File: src/rtl/self_trigger_fifo.sv
// Self-trigger event capture: measures each trigger pulse and queues {width, timestamp} records for readout.
// Optional width counter: define SELF_TRIG_FIFO_WIDTH_EN; when undefined the width field reads as zero.
module self_trigger_fifo #(
    parameter int DEPTH  = 16,
    parameter int ADDR_W = 4
) (
    input  logic              clk,
    input  logic              rst,
    input  logic              trigger,
    input  logic [41:0]       timestamp,
    input  logic              enable,
    input  logic              clear,
    input  logic              rd_en,
    output logic [49:0]       dout,
    output logic              dout_valid,
    output logic              empty,
    output logic              full,
    output logic [ADDR_W:0]   count,
    output logic              overflow,
    output logic [15:0]       drop_count
);

    typedef enum logic [1:0] {
        S_IDLE    = 2'd0,
        S_ARMED   = 2'd1,
        S_MEASURE = 2'd2,
        S_COMMIT  = 2'd3
    } state_t;

    localparam logic [ADDR_W:0] C_DEPTH = DEPTH[ADDR_W:0];

    // enable arrives from another domain; two flops before anything looks at it
    (* ASYNC_REG = "TRUE" *) logic r_en_meta;
    (* ASYNC_REG = "TRUE" *) logic r_en_sync;

    logic              r_trig_d;
    state_t            r_state;
    logic [41:0]       r_ts;
    logic [49:0]       r_mem [DEPTH];
    logic [ADDR_W-1:0] r_wr_ptr;
    logic [ADDR_W-1:0] r_rd_ptr;
    logic [ADDR_W:0]   r_count;
    logic [49:0]       r_dout;
    logic              r_dout_valid;
    logic              r_overflow;
    logic [15:0]       r_drop_count;

    logic              w_rise;
    logic              w_fall;
    logic              w_capture;
    logic              w_commit;
    logic              w_empty;
    logic              w_full;
    logic              w_rd_acc;
    logic              w_wr_acc;
    logic              w_drop;
    logic [7:0]        w_width;
    logic [49:0]       w_record;

    assign w_rise    = trigger & ~r_trig_d;
    assign w_fall    = ~trigger & r_trig_d;
    // A rise is captured from ARMED, and also from COMMIT so back-to-back pulses are not lost
    assign w_capture = r_en_sync & w_rise & ((r_state == S_ARMED) | (r_state == S_COMMIT));
    assign w_commit  = (r_state == S_COMMIT);

    assign w_empty   = (r_count == '0);
    assign w_full    = (r_count == C_DEPTH);
    assign w_rd_acc  = rd_en & ~w_empty;
    assign w_wr_acc  = w_commit & (~w_full | w_rd_acc);
    assign w_drop    = w_commit & ~w_wr_acc;
    assign w_record  = {w_width, r_ts};

    always_ff @(posedge clk) begin
        // NOTE: sequential state uses non-blocking assignments so every flop samples pre-edge values.
        if (rst) begin
            r_en_meta <= 1'b0;
            r_en_sync <= 1'b0;
            r_trig_d  <= 1'b0;
        end else begin
            r_en_meta <= enable;
            r_en_sync <= r_en_meta;
            r_trig_d  <= trigger;
        end
    end

    always_ff @(posedge clk) begin
        if (rst || clear) begin
            r_state <= S_IDLE;
            r_ts    <= '0;
        end else begin
            if (w_capture) begin
                r_ts <= timestamp;
            end
            case (r_state)
                S_IDLE: begin
                    if (r_en_sync) r_state <= S_ARMED;
                end
                S_ARMED: begin
                    if (!r_en_sync)     r_state <= S_IDLE;
                    else if (w_rise)    r_state <= S_MEASURE;
                end
                S_MEASURE: begin
                    if (!r_en_sync)     r_state <= S_IDLE;
                    else if (w_fall)    r_state <= S_COMMIT;
                end
                S_COMMIT: begin
                    if (!r_en_sync)     r_state <= S_IDLE;
                    else if (w_rise)    r_state <= S_MEASURE;
                    else                r_state <= S_ARMED;
                end
                default: r_state <= S_IDLE;
            endcase
        end
    end

`ifdef SELF_TRIG_FIFO_WIDTH_EN
    logic [7:0] r_width;

    always_ff @(posedge clk) begin
        if (rst || clear) begin
            r_width <= '0;
        end else if (w_capture) begin
            r_width <= 8'd1;
        end else if ((r_state == S_MEASURE) && trigger && (r_width != 8'hFF)) begin
            r_width <= r_width + 8'd1;
        end
    end

    assign w_width = r_width;
`else
    assign w_width = 8'd0;
`endif

    // NOTE: storage array has no reset; only pointers and count define which entries are valid.
    always_ff @(posedge clk) begin
        if (!rst && !clear && w_wr_acc) begin
            r_mem[r_wr_ptr] <= w_record;
        end
    end

    always_ff @(posedge clk) begin
        if (rst || clear) begin
            r_wr_ptr     <= '0;
            r_rd_ptr     <= '0;
            r_count      <= '0;
            r_dout       <= '0;
            r_dout_valid <= 1'b0;
            r_overflow   <= 1'b0;
            r_drop_count <= '0;
        end else begin
            r_dout_valid <= w_rd_acc;
            if (w_rd_acc) begin
                r_dout   <= r_mem[r_rd_ptr];
                r_rd_ptr <= r_rd_ptr + ADDR_W'(1);
            end
            if (w_wr_acc) begin
                r_wr_ptr <= r_wr_ptr + ADDR_W'(1);
            end
            case ({w_wr_acc, w_rd_acc})
                2'b10:   r_count <= r_count + 1'b1;
                2'b01:   r_count <= r_count - 1'b1;
                default: r_count <= r_count;
            endcase
            if (w_drop) begin
                r_overflow <= 1'b1;
                if (r_drop_count != 16'hFFFF) begin
                    r_drop_count <= r_drop_count + 16'd1;
                end
            end
        end
    end

    assign dout       = r_dout;
    assign dout_valid = r_dout_valid;
    assign empty      = w_empty;
    assign full       = w_full;
    assign count      = r_count;
    assign overflow   = r_overflow;
    assign drop_count = r_drop_count;

endmodule
File: config.mk
export PLATFORM = asap7
export DESIGN_NAME = self_trigger_fifo
export DESIGN_NICKNAME = d
export VERILOG_FILES = /design/src/rtl/self_trigger_fifo.sv
export SDC_FILE = /design/constraint.sdc
export NUM_CORES = 1
export LEC_CHECK = 0
export BUFFER_PORTS_ARGS = -buffer_cell BUFx2_ASAP7_75t_R
export CAP_MARGIN = 20
export CORE_ASPECT_RATIO = 0.75
export CORE_UTILIZATION = 49
export CORNER = TC
export DETAILED_ROUTE_END_ITERATION = 10
export PLACE_DENSITY = 0.77
export SYNTH_ARGS = -nofsm -noshare
export SYNTH_HDL_FRONTEND = slang
export SYNTH_SLANG_ARGS = --single-unit
File: constraint.sdc
# times in ps, capacitances in fF
create_clock -name clk -period 740 [get_ports clk]
set_input_delay 148 -clock clk [delete_from_list [all_inputs] [get_ports clk]]
set_output_delay 148 -clock clk [all_outputs]
set_load 1 [all_outputs]
Word level (Yosys, flattened, before mapping)
Memories as Yosys holds them, arrays and structs flattened. A register that Yosys moved wholly into a read port is not among the register bits. Cells that the tools add are included.

Reductions and logical operators: 10. Add/sub/neg operators: 5. Bitwise gates (word level): 14. Eq/ne operators: 10. Muxes and demuxes: 11.

Operator list (number): $add A16 B1 Y16 const B (1); $ne A16 B16 Y1 const B (1); $mux W2 (7); $pmux W5 S2 (1); $add A4 B1 Y4 const B (2); $pmux W2 S4 (1); $and A1 B1 Y1 (7); $eq A2 B2 Y1 const B (3); $ne A3 B3 Y1 const B (2); $add A5 B1 Y5 const B (1); $eq A5 B5 Y1 const B (1); $logic_not A5 Y1 (1); $not A1 Y1 (5); $sub A5 B1 Y5 const B (1); $eq A2 B1 Y1 const B (2); $reduce_and A3 Y1 (1); $logic_and A1 B1 Y1 (2); $logic_not A1 Y1 (2); $logic_not A2 Y1 (1); $mux W1 (2); $ne A2 B2 Y1 const B (1); $or A1 B1 Y1 (2); $reduce_and A2 Y1 (1); $reduce_bool A2 Y1 (1); $logic_or A1 B1 Y1 (1).

Input port bits: 48. Word-level logic and storage cells: 63. Memories kept: 1. Bits in registers: 128. Bits in writable memories: 672. Output and inout bits: 75.

Memory list: r_mem (words 16, bits a word 42, rd ports 1, clocked after memory_dff 1, wr ports 1, RTL line 39) `logic [49:0] r_mem [DEPTH];`.

Logic depth before layout (Yosys ltp)
Gate-level depths: netlist (run 1).

Depth after elaboration: 8. Gate-level depth with buffers: 10. Mapped depth without buffers: 10.

Worst setup path after synthesis (run 1)
No wires, ideal clock.

Kind: input port to flip-flop. From: in rd_en. To: reg r_count[3] (netlist: count[3]). Data arrival time: 398.8 ps. Buffers on the path: 0. Setup time: 17.2 ps. Slack: 324.0 ps. Stages: 10. Data required time: 722.8 ps. Path through: INVx1 AOI211x1 FAx1 INVx1 FAx1 INVx1 OA21x2 AO22x1 XNOR2x2 AND2x2.

Word-level cells in the longest chain between the ends: 5. Elaborated cells on any way between the ends: 7. Those cells by class: 2 x eq/ne; 1 x mux; 3 x bitwise; 1 x reduce/logical.

RTL lines: start, declared (RTL line 13) `input logic rd_en,`; $and A1 B1 Y1 * (RTL line 68) `assign w_rd_acc = rd_en & ~w_empty;`; $or A1 B1 Y1 (RTL line 69) `assign w_wr_acc = w_commit & (~w_full | w_rd_acc);`; $and A1 B1 Y1 (RTL line 69); $eq A2 B1 Y1 or $eq A2 B2 Y1 (tied branches) (RTL line 159) `case ({w_wr_acc, w_rd_acc})`; $pmux W5 S2 or $reduce_bool A2 Y1 (tied branches); end signal, assigned (RTL line 160) `2'b10: r_count <= r_count + 1'b1;`; end signal, assigned (RTL line 161) `2'b01: r_count <= r_count - 1'b1;`; end signal, assigned (RTL line 162) `default: r_count <= r_count;`; end, declared (RTL line 42) `logic [ADDR_W:0] r_count;`.

Mark *: on every way between the ends. The rest lies on a longest branch, timed or not. A chain may end at the register's enable or synchronous reset.

==> impl_metrics.csv, run 1 <==
group,metric,value,unit
outcome,outcome,"complete, but fails checks",
outcome,violations,"max-slew violations",
clock_network,cts_sinks,792,
synthesis,ys_seq_area_share,43.2,%
synthesis,ys_ff_latch,792,
clock_network,cts_max_level,2,
routing,via_per_inst,8.44,
synthesis,ys.flop_type,"DFFHQNx1",
min_path,hold_path_class,"reg2reg",
final_layout,stdcell_count,4086,
synthesis,ys_warn_count,1,
timing,fin_crit_sh,74.8,%
synthesis,synth.distinct_cells,42,
synthesis,synth_top_area_cell,"DFFHQNx1",
critical_path,crit_fanout,139,
timing,slew_viol_final,113,
global_routing,grt_pass1_vias,30400,
clock_network,numCtsBuffers,42,
critical_path,arrival,643,ps
pwr,sequentialPowerShare,57.6,%
global_routing,grt_max_degree,140,
routing,routedLengthm2,4620,um
die,num_rows,105,
timing,tightest_slew,401,ps
pwr,ir_drop,0.00296,V
synthesis,yosys.area.top_type_share,43.2,%
die,boundaryPins,123,
global_routing,grt_usage,11.2,%
routing,ant_nets,0,
die,core_area,0.00108,mm2
place,port-buffer-count,114,
synthesis,avgSynthCellArea,0.134,um2
critical_path,critical_path.startpoint_type,"flip-flop",
global_routing,grt.overflow.total,0,
clock_network,cts.path.max_buffers,3,
routing,wire_per_inst,2.87,um
timing,finalSetupTns,0,ps
pwr,p_int,0.00173,W
pwr,pwr-share-clk,41.9,%
die,chipWidth,40.1,um
routing,vias,34500,
pwr,powerDensity,4040,mW/mm2
final_layout,nets,3842,
final_layout,diodes,0,
pwr,switching_power,0.000462,W
clock_network,cts_hold_buf,0,
clock_network,clkSlewWorstSetupHoldPaths,18,ps
place,gp_congestion,0.552,
clock_network,ctsRootBufferMaster,"BUFx8",
place,dp_hpwl,6650,um
die,die_h,30.6,um
timing,min_period,553,ps
synthesis,synth.area.top_cells,"DFFHQNx1, AOI21x1, AND2x2",
routing,routed_wl,11700,um
clock_network,cts_tree,"done",
timing,fmax,1810,MHz
critical_path,cp.required,830,ps
routing,wl_m4,1360,um
timing,rsz0062_at_grt,"false",
timing,skew,13.0,ps
final_layout,layout-drive-gt1-share,37.0,%
critical_path,worst_setup_path_end_kind,"flip-flop",
final_layout,area_growth,1.45,%
critical_path,path_class,"reg2reg",
global_routing,grt_pass1_wl,17500,um
die,dieArea,0.00123,mm2
pwr,p_sw_share,21.1,%
synthesis,syn_area,534,um2
synthesis,synth_async_sr_flop_share,0,%
clock_network,cts_setup_buffers,0,
critical_path,worst_path_most_repeated_cell,"OA211x2",
critical_path,crit_path_max_incr_delay,128,ps
pwr,power_leakage,604,nW
run,maxCapViolations,0,
routing,drcViolationCount,0,
place,dpl.cell_count,4009,
pwr,pwr-share-comb,0.5,%
synthesis,netlist_instances,3975,
clock_network,clkLatencyLatePin,106,ps
critical_path,slowest_stage,"OA211x2",
timing,slew_headroom,-25.3,%
critical_path,cp_cell_sequence,"BUFx10 -> OA211x2 -> OA33x2 -> AO21x1 -> OA211x2",
clock_network,cts_resized,0,
routing,first_pass_iters,5,
timing,hold_viol,0,
routing,dr_wl_m3,5540,um
die,initial_core_util,49.5,%
timing,finalSetupViolCount,0,
routing,drt_iter0_markers,717,
-- worst max-delay path, delay by kind of cell (launching register included) --
family / cells / cell delay, ps
buf+inv: 1 / 55
flops: 1 / 116
compound gates: 4 / 239
-- synthesized netlist by cell type (3+ instances only) --
library cell,number
AND2x2,663
AND3x1,14
AND3x2,4
AND4x1,6
AND4x2,6
AO21x1,157
AO221x1,36
AOI211x1,3
AOI21x1,502
AOI221x1,72
BUFx2,308
BUFx3,59
BUFx4f,5
BUFx6f,28
DFFHQNx1,792
INVx1,277
NAND2x1,425
NOR2x1,9
NOR3x1,3
OA211x2,282
OA21x2,178
OA33x2,12
OAI21x1,3
OR2x2,6
OR3x1,86
OR4x1,11
OR5x1,3
XNOR2x1,3
XNOR2x2,8
-- sequential cells by signal, summed over array words and instances, names as in the netlist, 2 cells and up --
register and count:
drop_count 16, dout 42, count 5, r_mem 672, r_rd_ptr 4, r_state 2, r_ts 42, r_wr_ptr 4
-- cell type report --
class                           count  area, um2
Clock buffer                       65       16.2
Clock inverter                     10       1.81
Fill cell                        5215        537
Inverter                          277       12.2
Multi-Input combinational cell   2504        259
Sequential cell                   792        231
Tap cell                          263       7.67
Tie cell                            8      0.350
Timing Repair Buffer              167       14.2
-- per-stage QoR --
| stage | cell area [um2] | hold slack, ps | setup slack [ps] | total power [W] | utilization, % |
|---|---|---|---|---|---|
| finish | 542 | 50.2 | 187 | 0.00219 | 50.2 |
| global route | 542 | 50.8 | 247 | 0.00223 | 50.2 |
| CTS | 542 | 50.3 | 274 | 0.00220 | 50.2 |
| detailed placement | 524 | 50.3 | 202 | 0.00132 | 48.5 |
| global placement | 524 | 50.8 | 205 | 0.00132 | 48.5 |
| floorplan | 535 | 47.7 | 324 | 0.00132 | - |
-- final timing paths --
kind	from	end	slack (ps)	cells after the start
min	r_en_meta	r_en_sync	50	1
max reg2reg	r_rd_ptr[0]	dout[12]	187	5
min reg2reg	r_en_meta	r_en_sync	50	1
max	r_rd_ptr[0]	dout[12]	187	5
-- placed cells by master, fill, tap and decap left out, types with 39 or more instances in the layout --
master	Yosys	layout
AND2x2	663	663
AO21x1	157	157
AOI21x1	502	502
AOI221x1	72	72
BUFx16f	0	39
BUFx2	308	118
BUFx3	59	39
DFFHQNx1	792	788
INVx1	277	273
NAND2x1	425	425
OA211x2	282	282
OA21x2	178	178
OR3x1	86	86
-- power groups by stage --
stage / combinational [W] / clock (W) / sequential, W
after floorplan: 0.00000654 / 0 / 0.00131
after global placement: 0.0000103 / 0 / 0.00131
after detailed placement: 0.0000104 / 0 / 0.00131
after CTS: 0.0000104 / 0.000922 / 0.00127
after global routing: 0.0000109 / 0.000955 / 0.00126
final: 0.0000102 / 0.000918 / 0.00126
-- layer usage --
metal	up-vias	share of wire [%]	GRT usage, %
M1	12900	-	-
M2	19300	39	28.6
M3	2156	47	22.4
M4	207	12	2.09
M5	4	1.7	1.33
M6	0	0.0085	0
M7	-	0	0
-- cells by family (layout without fill, tap and decap cells) --
group | after synthesis | in the layout | synth area share, %
compound gates | 1248 | 1248 | 27.4
xor+xnor | 11 | 11 | 0.338
fa+ha+maj | 2 | 2 | 0.0764
buf+inv | 678 | 519 | 8.36
flops | 792 | 792 | 43.2
other cells | 1 | 8 | 0.00818
simple gates | 1243 | 1243 | 20.6
No activity file was read; power rests on OpenSTA's default activity.
==> run 2: changes to the inputs <==
PLACE_DENSITY = 0.8   (was 0.77)
clock period = 465 ps   (was 740 ps; I/O delays follow)
==> run 2 against run 1 <==
Effect of this change:
- the run ends with max-slew violations, negative setup slack unresolved
- clock-buffer cell count did not move
- critical path depth rose by 1
- largest cell class unchanged
- maximum frequency rose by 14%
- clock skew rose by 1.8 ps
- wire length rose by 0.71%
- worst setup slack got worse by 210 ps
==> impl_metrics.csv, run 2 (synthesis gave the netlist of run 1 again) <==
group,metric,value,unit
die,dieArea,0.00123,mm2
final_layout,diodes,0,
final_layout,final_common_cell,"DFFHQNx1",
pwr,sequentialPowerShare,57.1,%
routing,drt_iter0_markers,893,
clock_network,cts_tree,"done",
die,die_h,30.6,um
outcome,outcome,"complete, but fails checks",
timing,tightest_slew,418,ps
timing,slew_headroom,-30.8,%
routing,vias,35000,
clock_network,cts_setup_buffers,0,
place,dpl.cell_count,4065,
clock_network,cts_resized,0,
routing,wire_per_inst,2.85,um
pwr,power_leakage,621,nW
pwr,switching_power,0.000719,W
pwr,ir_drop,0.00607,V
routing,via_per_inst,8.45,
routing,wl_m4,1450,um
die,num_rows,105,
timing,fmax,2050,MHz
timing,fin_ws,-21.8,ps
timing,hold_viol,0,
critical_path,crit_fanout,133,
final_layout,largest-register,"r_mem",
outcome,violations,"max-slew violations, negative setup slack",
routing,routed_wl,11800,um
pwr,pwr-share-comb,0.5,%
clock_network,cts_hold_buf,1,
final_layout,ff_latch_area,231,um2
timing,finalSetupTns,-115,ps
final_layout,largest_reg_flops,672,
pwr,pwr-share-clk,42.4,%
clock_network,cts_max_level,2,
die,initial_core_util,49.5,%
clock_network,ctsRootBufferMaster,"BUFx8",
pwr,p_int,0.00280,W
clock_network,numCtsBuffers,41,
place,dpl_cell_area,530,um2
global_routing,grt_pass1_vias,30700,
clock_network,cts_sinks,792,
global_routing,grt_max_degree,134,
place,port-buffer-count,114,
routing,routedLengthm2,4560,um
final_layout,stdcell_count,4140,
pwr,powerDensity,6420,mW/mm2
place,pre_cts_ws,36.8,ps
final_layout,final_cell_area,548,um2
timing,min_period,487,ps
timing,skew,14.7,ps
clock_network,clkLatencyLatePin,105,ps
critical_path,critical_path.startpoint_type,"flip-flop",
timing,finalSetupViolCount,7,
timing,fin_crit_sh,105,%
final_layout,nets,3896,
min_path,hold_path_class,"in2reg",
routing,dr_wl_m3,5590,um
final_layout,area_growth,2.58,%
final_layout,layout-drive-gt1-share,37.9,%
clock_network,cts.path.max_buffers,3,
critical_path,arrival,572,ps
routing,drcViolationCount,0,
critical_path,worst_setup_path_end_kind,"flip-flop",
routing,first_pass_iters,6,
timing,rsz0062_at_grt,"false",
global_routing,grt_pass1_wl,17600,um
final_layout,finish.utilization,50.8,%
final_layout,multiInputGateArea,259,um2
pwr,p_sw_share,20.4,%
final_layout,layout_common_cells,"DFFHQNx1, AND2x2, AOI21x1",
final_layout,n_fill_cell,5073,
critical_path,cp.required,550,ps
critical_path,path_class,"reg2reg",
place,dp_hpwl,7240,um
routing,ant_nets,0,
run,maxCapViolations,0,
place,gp_congestion,0.567,
clock_network,clkSlewWorstSetupHoldPaths,18,ps
global_routing,grt.overflow.total,0,
timing,slew_viol_final,80,
global_routing,grt_usage,11.3,%
die,boundaryPins,123,
die,core_area,0.00108,mm2
die,chipWidth,40.1,um
==> run 2: per-stage QoR <==
step           hold slack [ps]  power [W]
6_report                  10.6    0.00352
5_1_grt                   2.69    0.00357
3_3_place_gp              49.4    0.00210
4_1_cts                   4.08    0.00353
2_1_floorplan             47.7    0.00209
3_5_place_dp              49.5    0.00210
==> run 2: worst max-delay path, cell delays in order (launching register included) <==
cell and delay (ps):
DFFHQNx3 107, BUFx10 50, AND2x2 81, AO21x1 29, AOI221x1 17, AO221x1 35
OA211x2 28
==> run 2: power groups by stage <==
stage | Clock (W) | Combinational [W] | Sequential, W
6_report | 0.00149 | 0.0000163 | 0.00201
3_3_place_gp | 0 | 0.0000163 | 0.00208
5_1_grt | 0.00155 | 0.0000174 | 0.00201
2_1_floorplan | 0 | 0.0000102 | 0.00208
4_1_cts | 0.00149 | 0.0000166 | 0.00202
3_5_place_dp | 0 | 0.0000164 | 0.00208
==> run 2: layer usage <==
| layer | vias to the layer above | GRT usage [%] |
|---|---|---|
| M4 | 204 | 1.83 |
| M6 | 0 | 0 |
| M1 | 13000 | - |
| M3 | 2286 | 22.5 |
| M7 | - | 0 |
| M5 | 2 | 1.36 |
| M2 | 19500 | 29.1 |
==> run 2: layout make-up <==
| type | count | area share [%] |
|---|---|---|
| Timing Repair Buffer | 222 | 3.68 |
| Clock inverter | 9 | 0.141 |
| Tie cell | 8 | 0.0638 |
| Multi-Input combinational cell | 2504 | 47.2 |
| Inverter | 277 | 2.23 |
| Tap cell | 263 | 1.40 |
| Sequential cell | 792 | 42.1 |
| Clock buffer | 65 | 3.14 |
==> run 2: path summary, 6_finish.rpt <==
check / start / end / slack, ps / cells past startpoint
max: r_rd_ptr[0] / dout[29] / -22 / 6
min: enable / r_en_meta / 11 / 2
max reg2reg: r_rd_ptr[0] / dout[29] / -22 / 6
min reg2reg: r_en_meta / r_en_sync / 49 / 1
==> run 3: changes to the inputs <==
CORE_MARGIN = 1.5   (was not set)
==> run 3 against run 2 <==
Effect of this change:
- the flow now finishes without violations
- die area up 5.8%
- non-clock buffer count down 13
- global-route usage down 1.1 points
- flip-flop and latch count unchanged
- register-to-register slack better by 98 ps
- critical path depth up 1
- largest power group unchanged
- clock skew down 3.8 ps
- cell area unchanged
- via count down 1.2%
- hold slack worse by 3.8 ps
==> impl_metrics.csv, run 3 (synthesis gave the netlist of run 1 again) <==
group,metric,value,unit
place,pre_cts_ws,58.2,ps
critical_path,critical_path.startpoint_type,"flip-flop",
timing,tightest_slew,234,ps
timing,slew_headroom,26.8,%
clock_network,cts_sinks,792,
clock_network,cts_max_level,2,
place,gp_congestion,0.561,
final_layout,finish.utilization,50.8,%
global_routing,grt_usage,10.2,%
die,core_area,0.00108,mm2
timing,whs,6.77,ps
final_layout,area_growth,2.58,%
timing,slew_viol_final,0,
timing,finalSetupTns,0,ps
final_layout,largest_reg_flops,672,
clock_network,cts_resized,0,
global_routing,grt_pass1_vias,30300,
routing,routed_wl,11400,um
clock_network,ctsRootBufferMaster,"BUFx8",
timing,fin_ws,76.2,ps
critical_path,path_class,"reg2reg",
timing,min_period,389,ps
critical_path,crit_fanout,78,
routing,first_pass_iters,5,
pwr,power_leakage,621,nW
final_layout,layout-drive-gt1-share,37.6,%
routing,drt_iter0_markers,850,
die,num_rows,105,
final_layout,final_common_cell,"DFFHQNx1",
final_layout,layout_common_cells,"DFFHQNx1, AND2x2, AOI21x1",
critical_path,r2r_setup_slack,76,ps
clock_network,cts_tree,"done",
clock_network,cts_hold_buf,0,
global_routing,grt_pass1_wl,17100,um
timing,rsz0062_at_grt,"false",
critical_path,worst_setup_path_end_kind,"flip-flop",
die,boundaryPins,123,
die,initial_core_util,49.5,%
routing,via_per_inst,8.37,
final_layout,nets,3882,
timing,skew,11.0,ps
place,dp_hpwl,7060,um
die,dieArea,0.00130,mm2
timing,finalSetupViolCount,0,
clock_network,cts_setup_buffers,0,
routing,drcViolationCount,0,
routing,vias,34500,
timing,fin_crit_sh,83.6,%
die,chipWidth,41.1,um
routing,wire_per_inst,2.76,um
place,port-buffer-count,114,
clock_network,numCtsBuffers,40,
critical_path,arrival,469,ps
final_layout,largest-register,"r_mem",
die,die_h,31.6,um
outcome,outcome,"completed",
run,maxCapViolations,0,
final_layout,diodes,0,
clock_network,clkLatencyLatePin,99,ps
global_routing,grt.overflow.total,0,
clock_network,cts.path.max_buffers,3,
global_routing,grt_max_degree,98,
timing,fmax,2570,MHz
routing,ant_nets,0,
min_path,hold_path_class,"in2reg",
timing,hold_viol,0,
critical_path,cp.required,545,ps
clock_network,clkSlewWorstSetupHoldPaths,18,ps
pwr,powerDensity,6390,mW/mm2
pwr,ir_drop,0.00335,V
[run 3: cell count changes in the layout (fill, tap and decap cells not counted), moves of 3 or more]
cell,previous run,this run
INVx3,7,4
BUFx4f,4,7
BUFx3,72,49
BUFx6f,32,41
[run 3: where the power goes]
group,total (W),internal (W),switching (W)
clock network,0.00148,0.000777,0.000701
registers,0.00201,0.00201,0.000000763
logic,0.0000160,0.00000702,0.00000851
[run 3: path summary, 6_finish.rpt]
path              from           end  cells after the start
max reg2reg   count[3]  r_mem[1][34]                      7
max           count[3]  r_mem[1][34]                      7
min                rst     r_en_sync                      2
min reg2reg  r_en_meta     r_en_sync                      1
[run 3: layout make-up]
class,count,area (um2)
Clock buffer,65,17.1
Clock inverter,7,1.04
Fill cell,5064,531
Inverter,277,12.2
Multi-Input combinational cell,2504,259
Sequential cell,792,231
Tap cell,263,7.67
Tie cell,8,0.350
Timing Repair Buffer,209,20.1
[run 3: stage by stage]
stage,instance area (um2),total power [W],instances
2_1_floorplan,535,0.00209,3982
3_3_place_gp,530,0.00210,4053
3_5_place_dp,530,0.00210,4053
4_1_cts,548,0.00351,4125
5_1_grt,548,0.00356,4125
6_report,548,0.00350,4125
[run 3: worst max-delay path: stages (launching register included)]
cell	delay [ps]
DFFHQNx1	73
AND4x2	56
AOI211x1	56
BUFx3	44
AND4x1	27
BUFx24	39
NAND2x1	25
OA21x2	28
[run 3: metal layers]
metal | GRT usage [%] | up-vias | share of wire, % | wire length, um
M7 | 0 | - | 0 | 0
M6 | 0 | 0 | 0.026 | 3
M5 | 1.60 | 4 | 2.4 | 270
M4 | 1.72 | 249 | 11 | 1290
M3 | 20.3 | 2107 | 47 | 5350
M2 | 25.8 | 19300 | 39 | 4460
M1 | - | 12900 | - | -
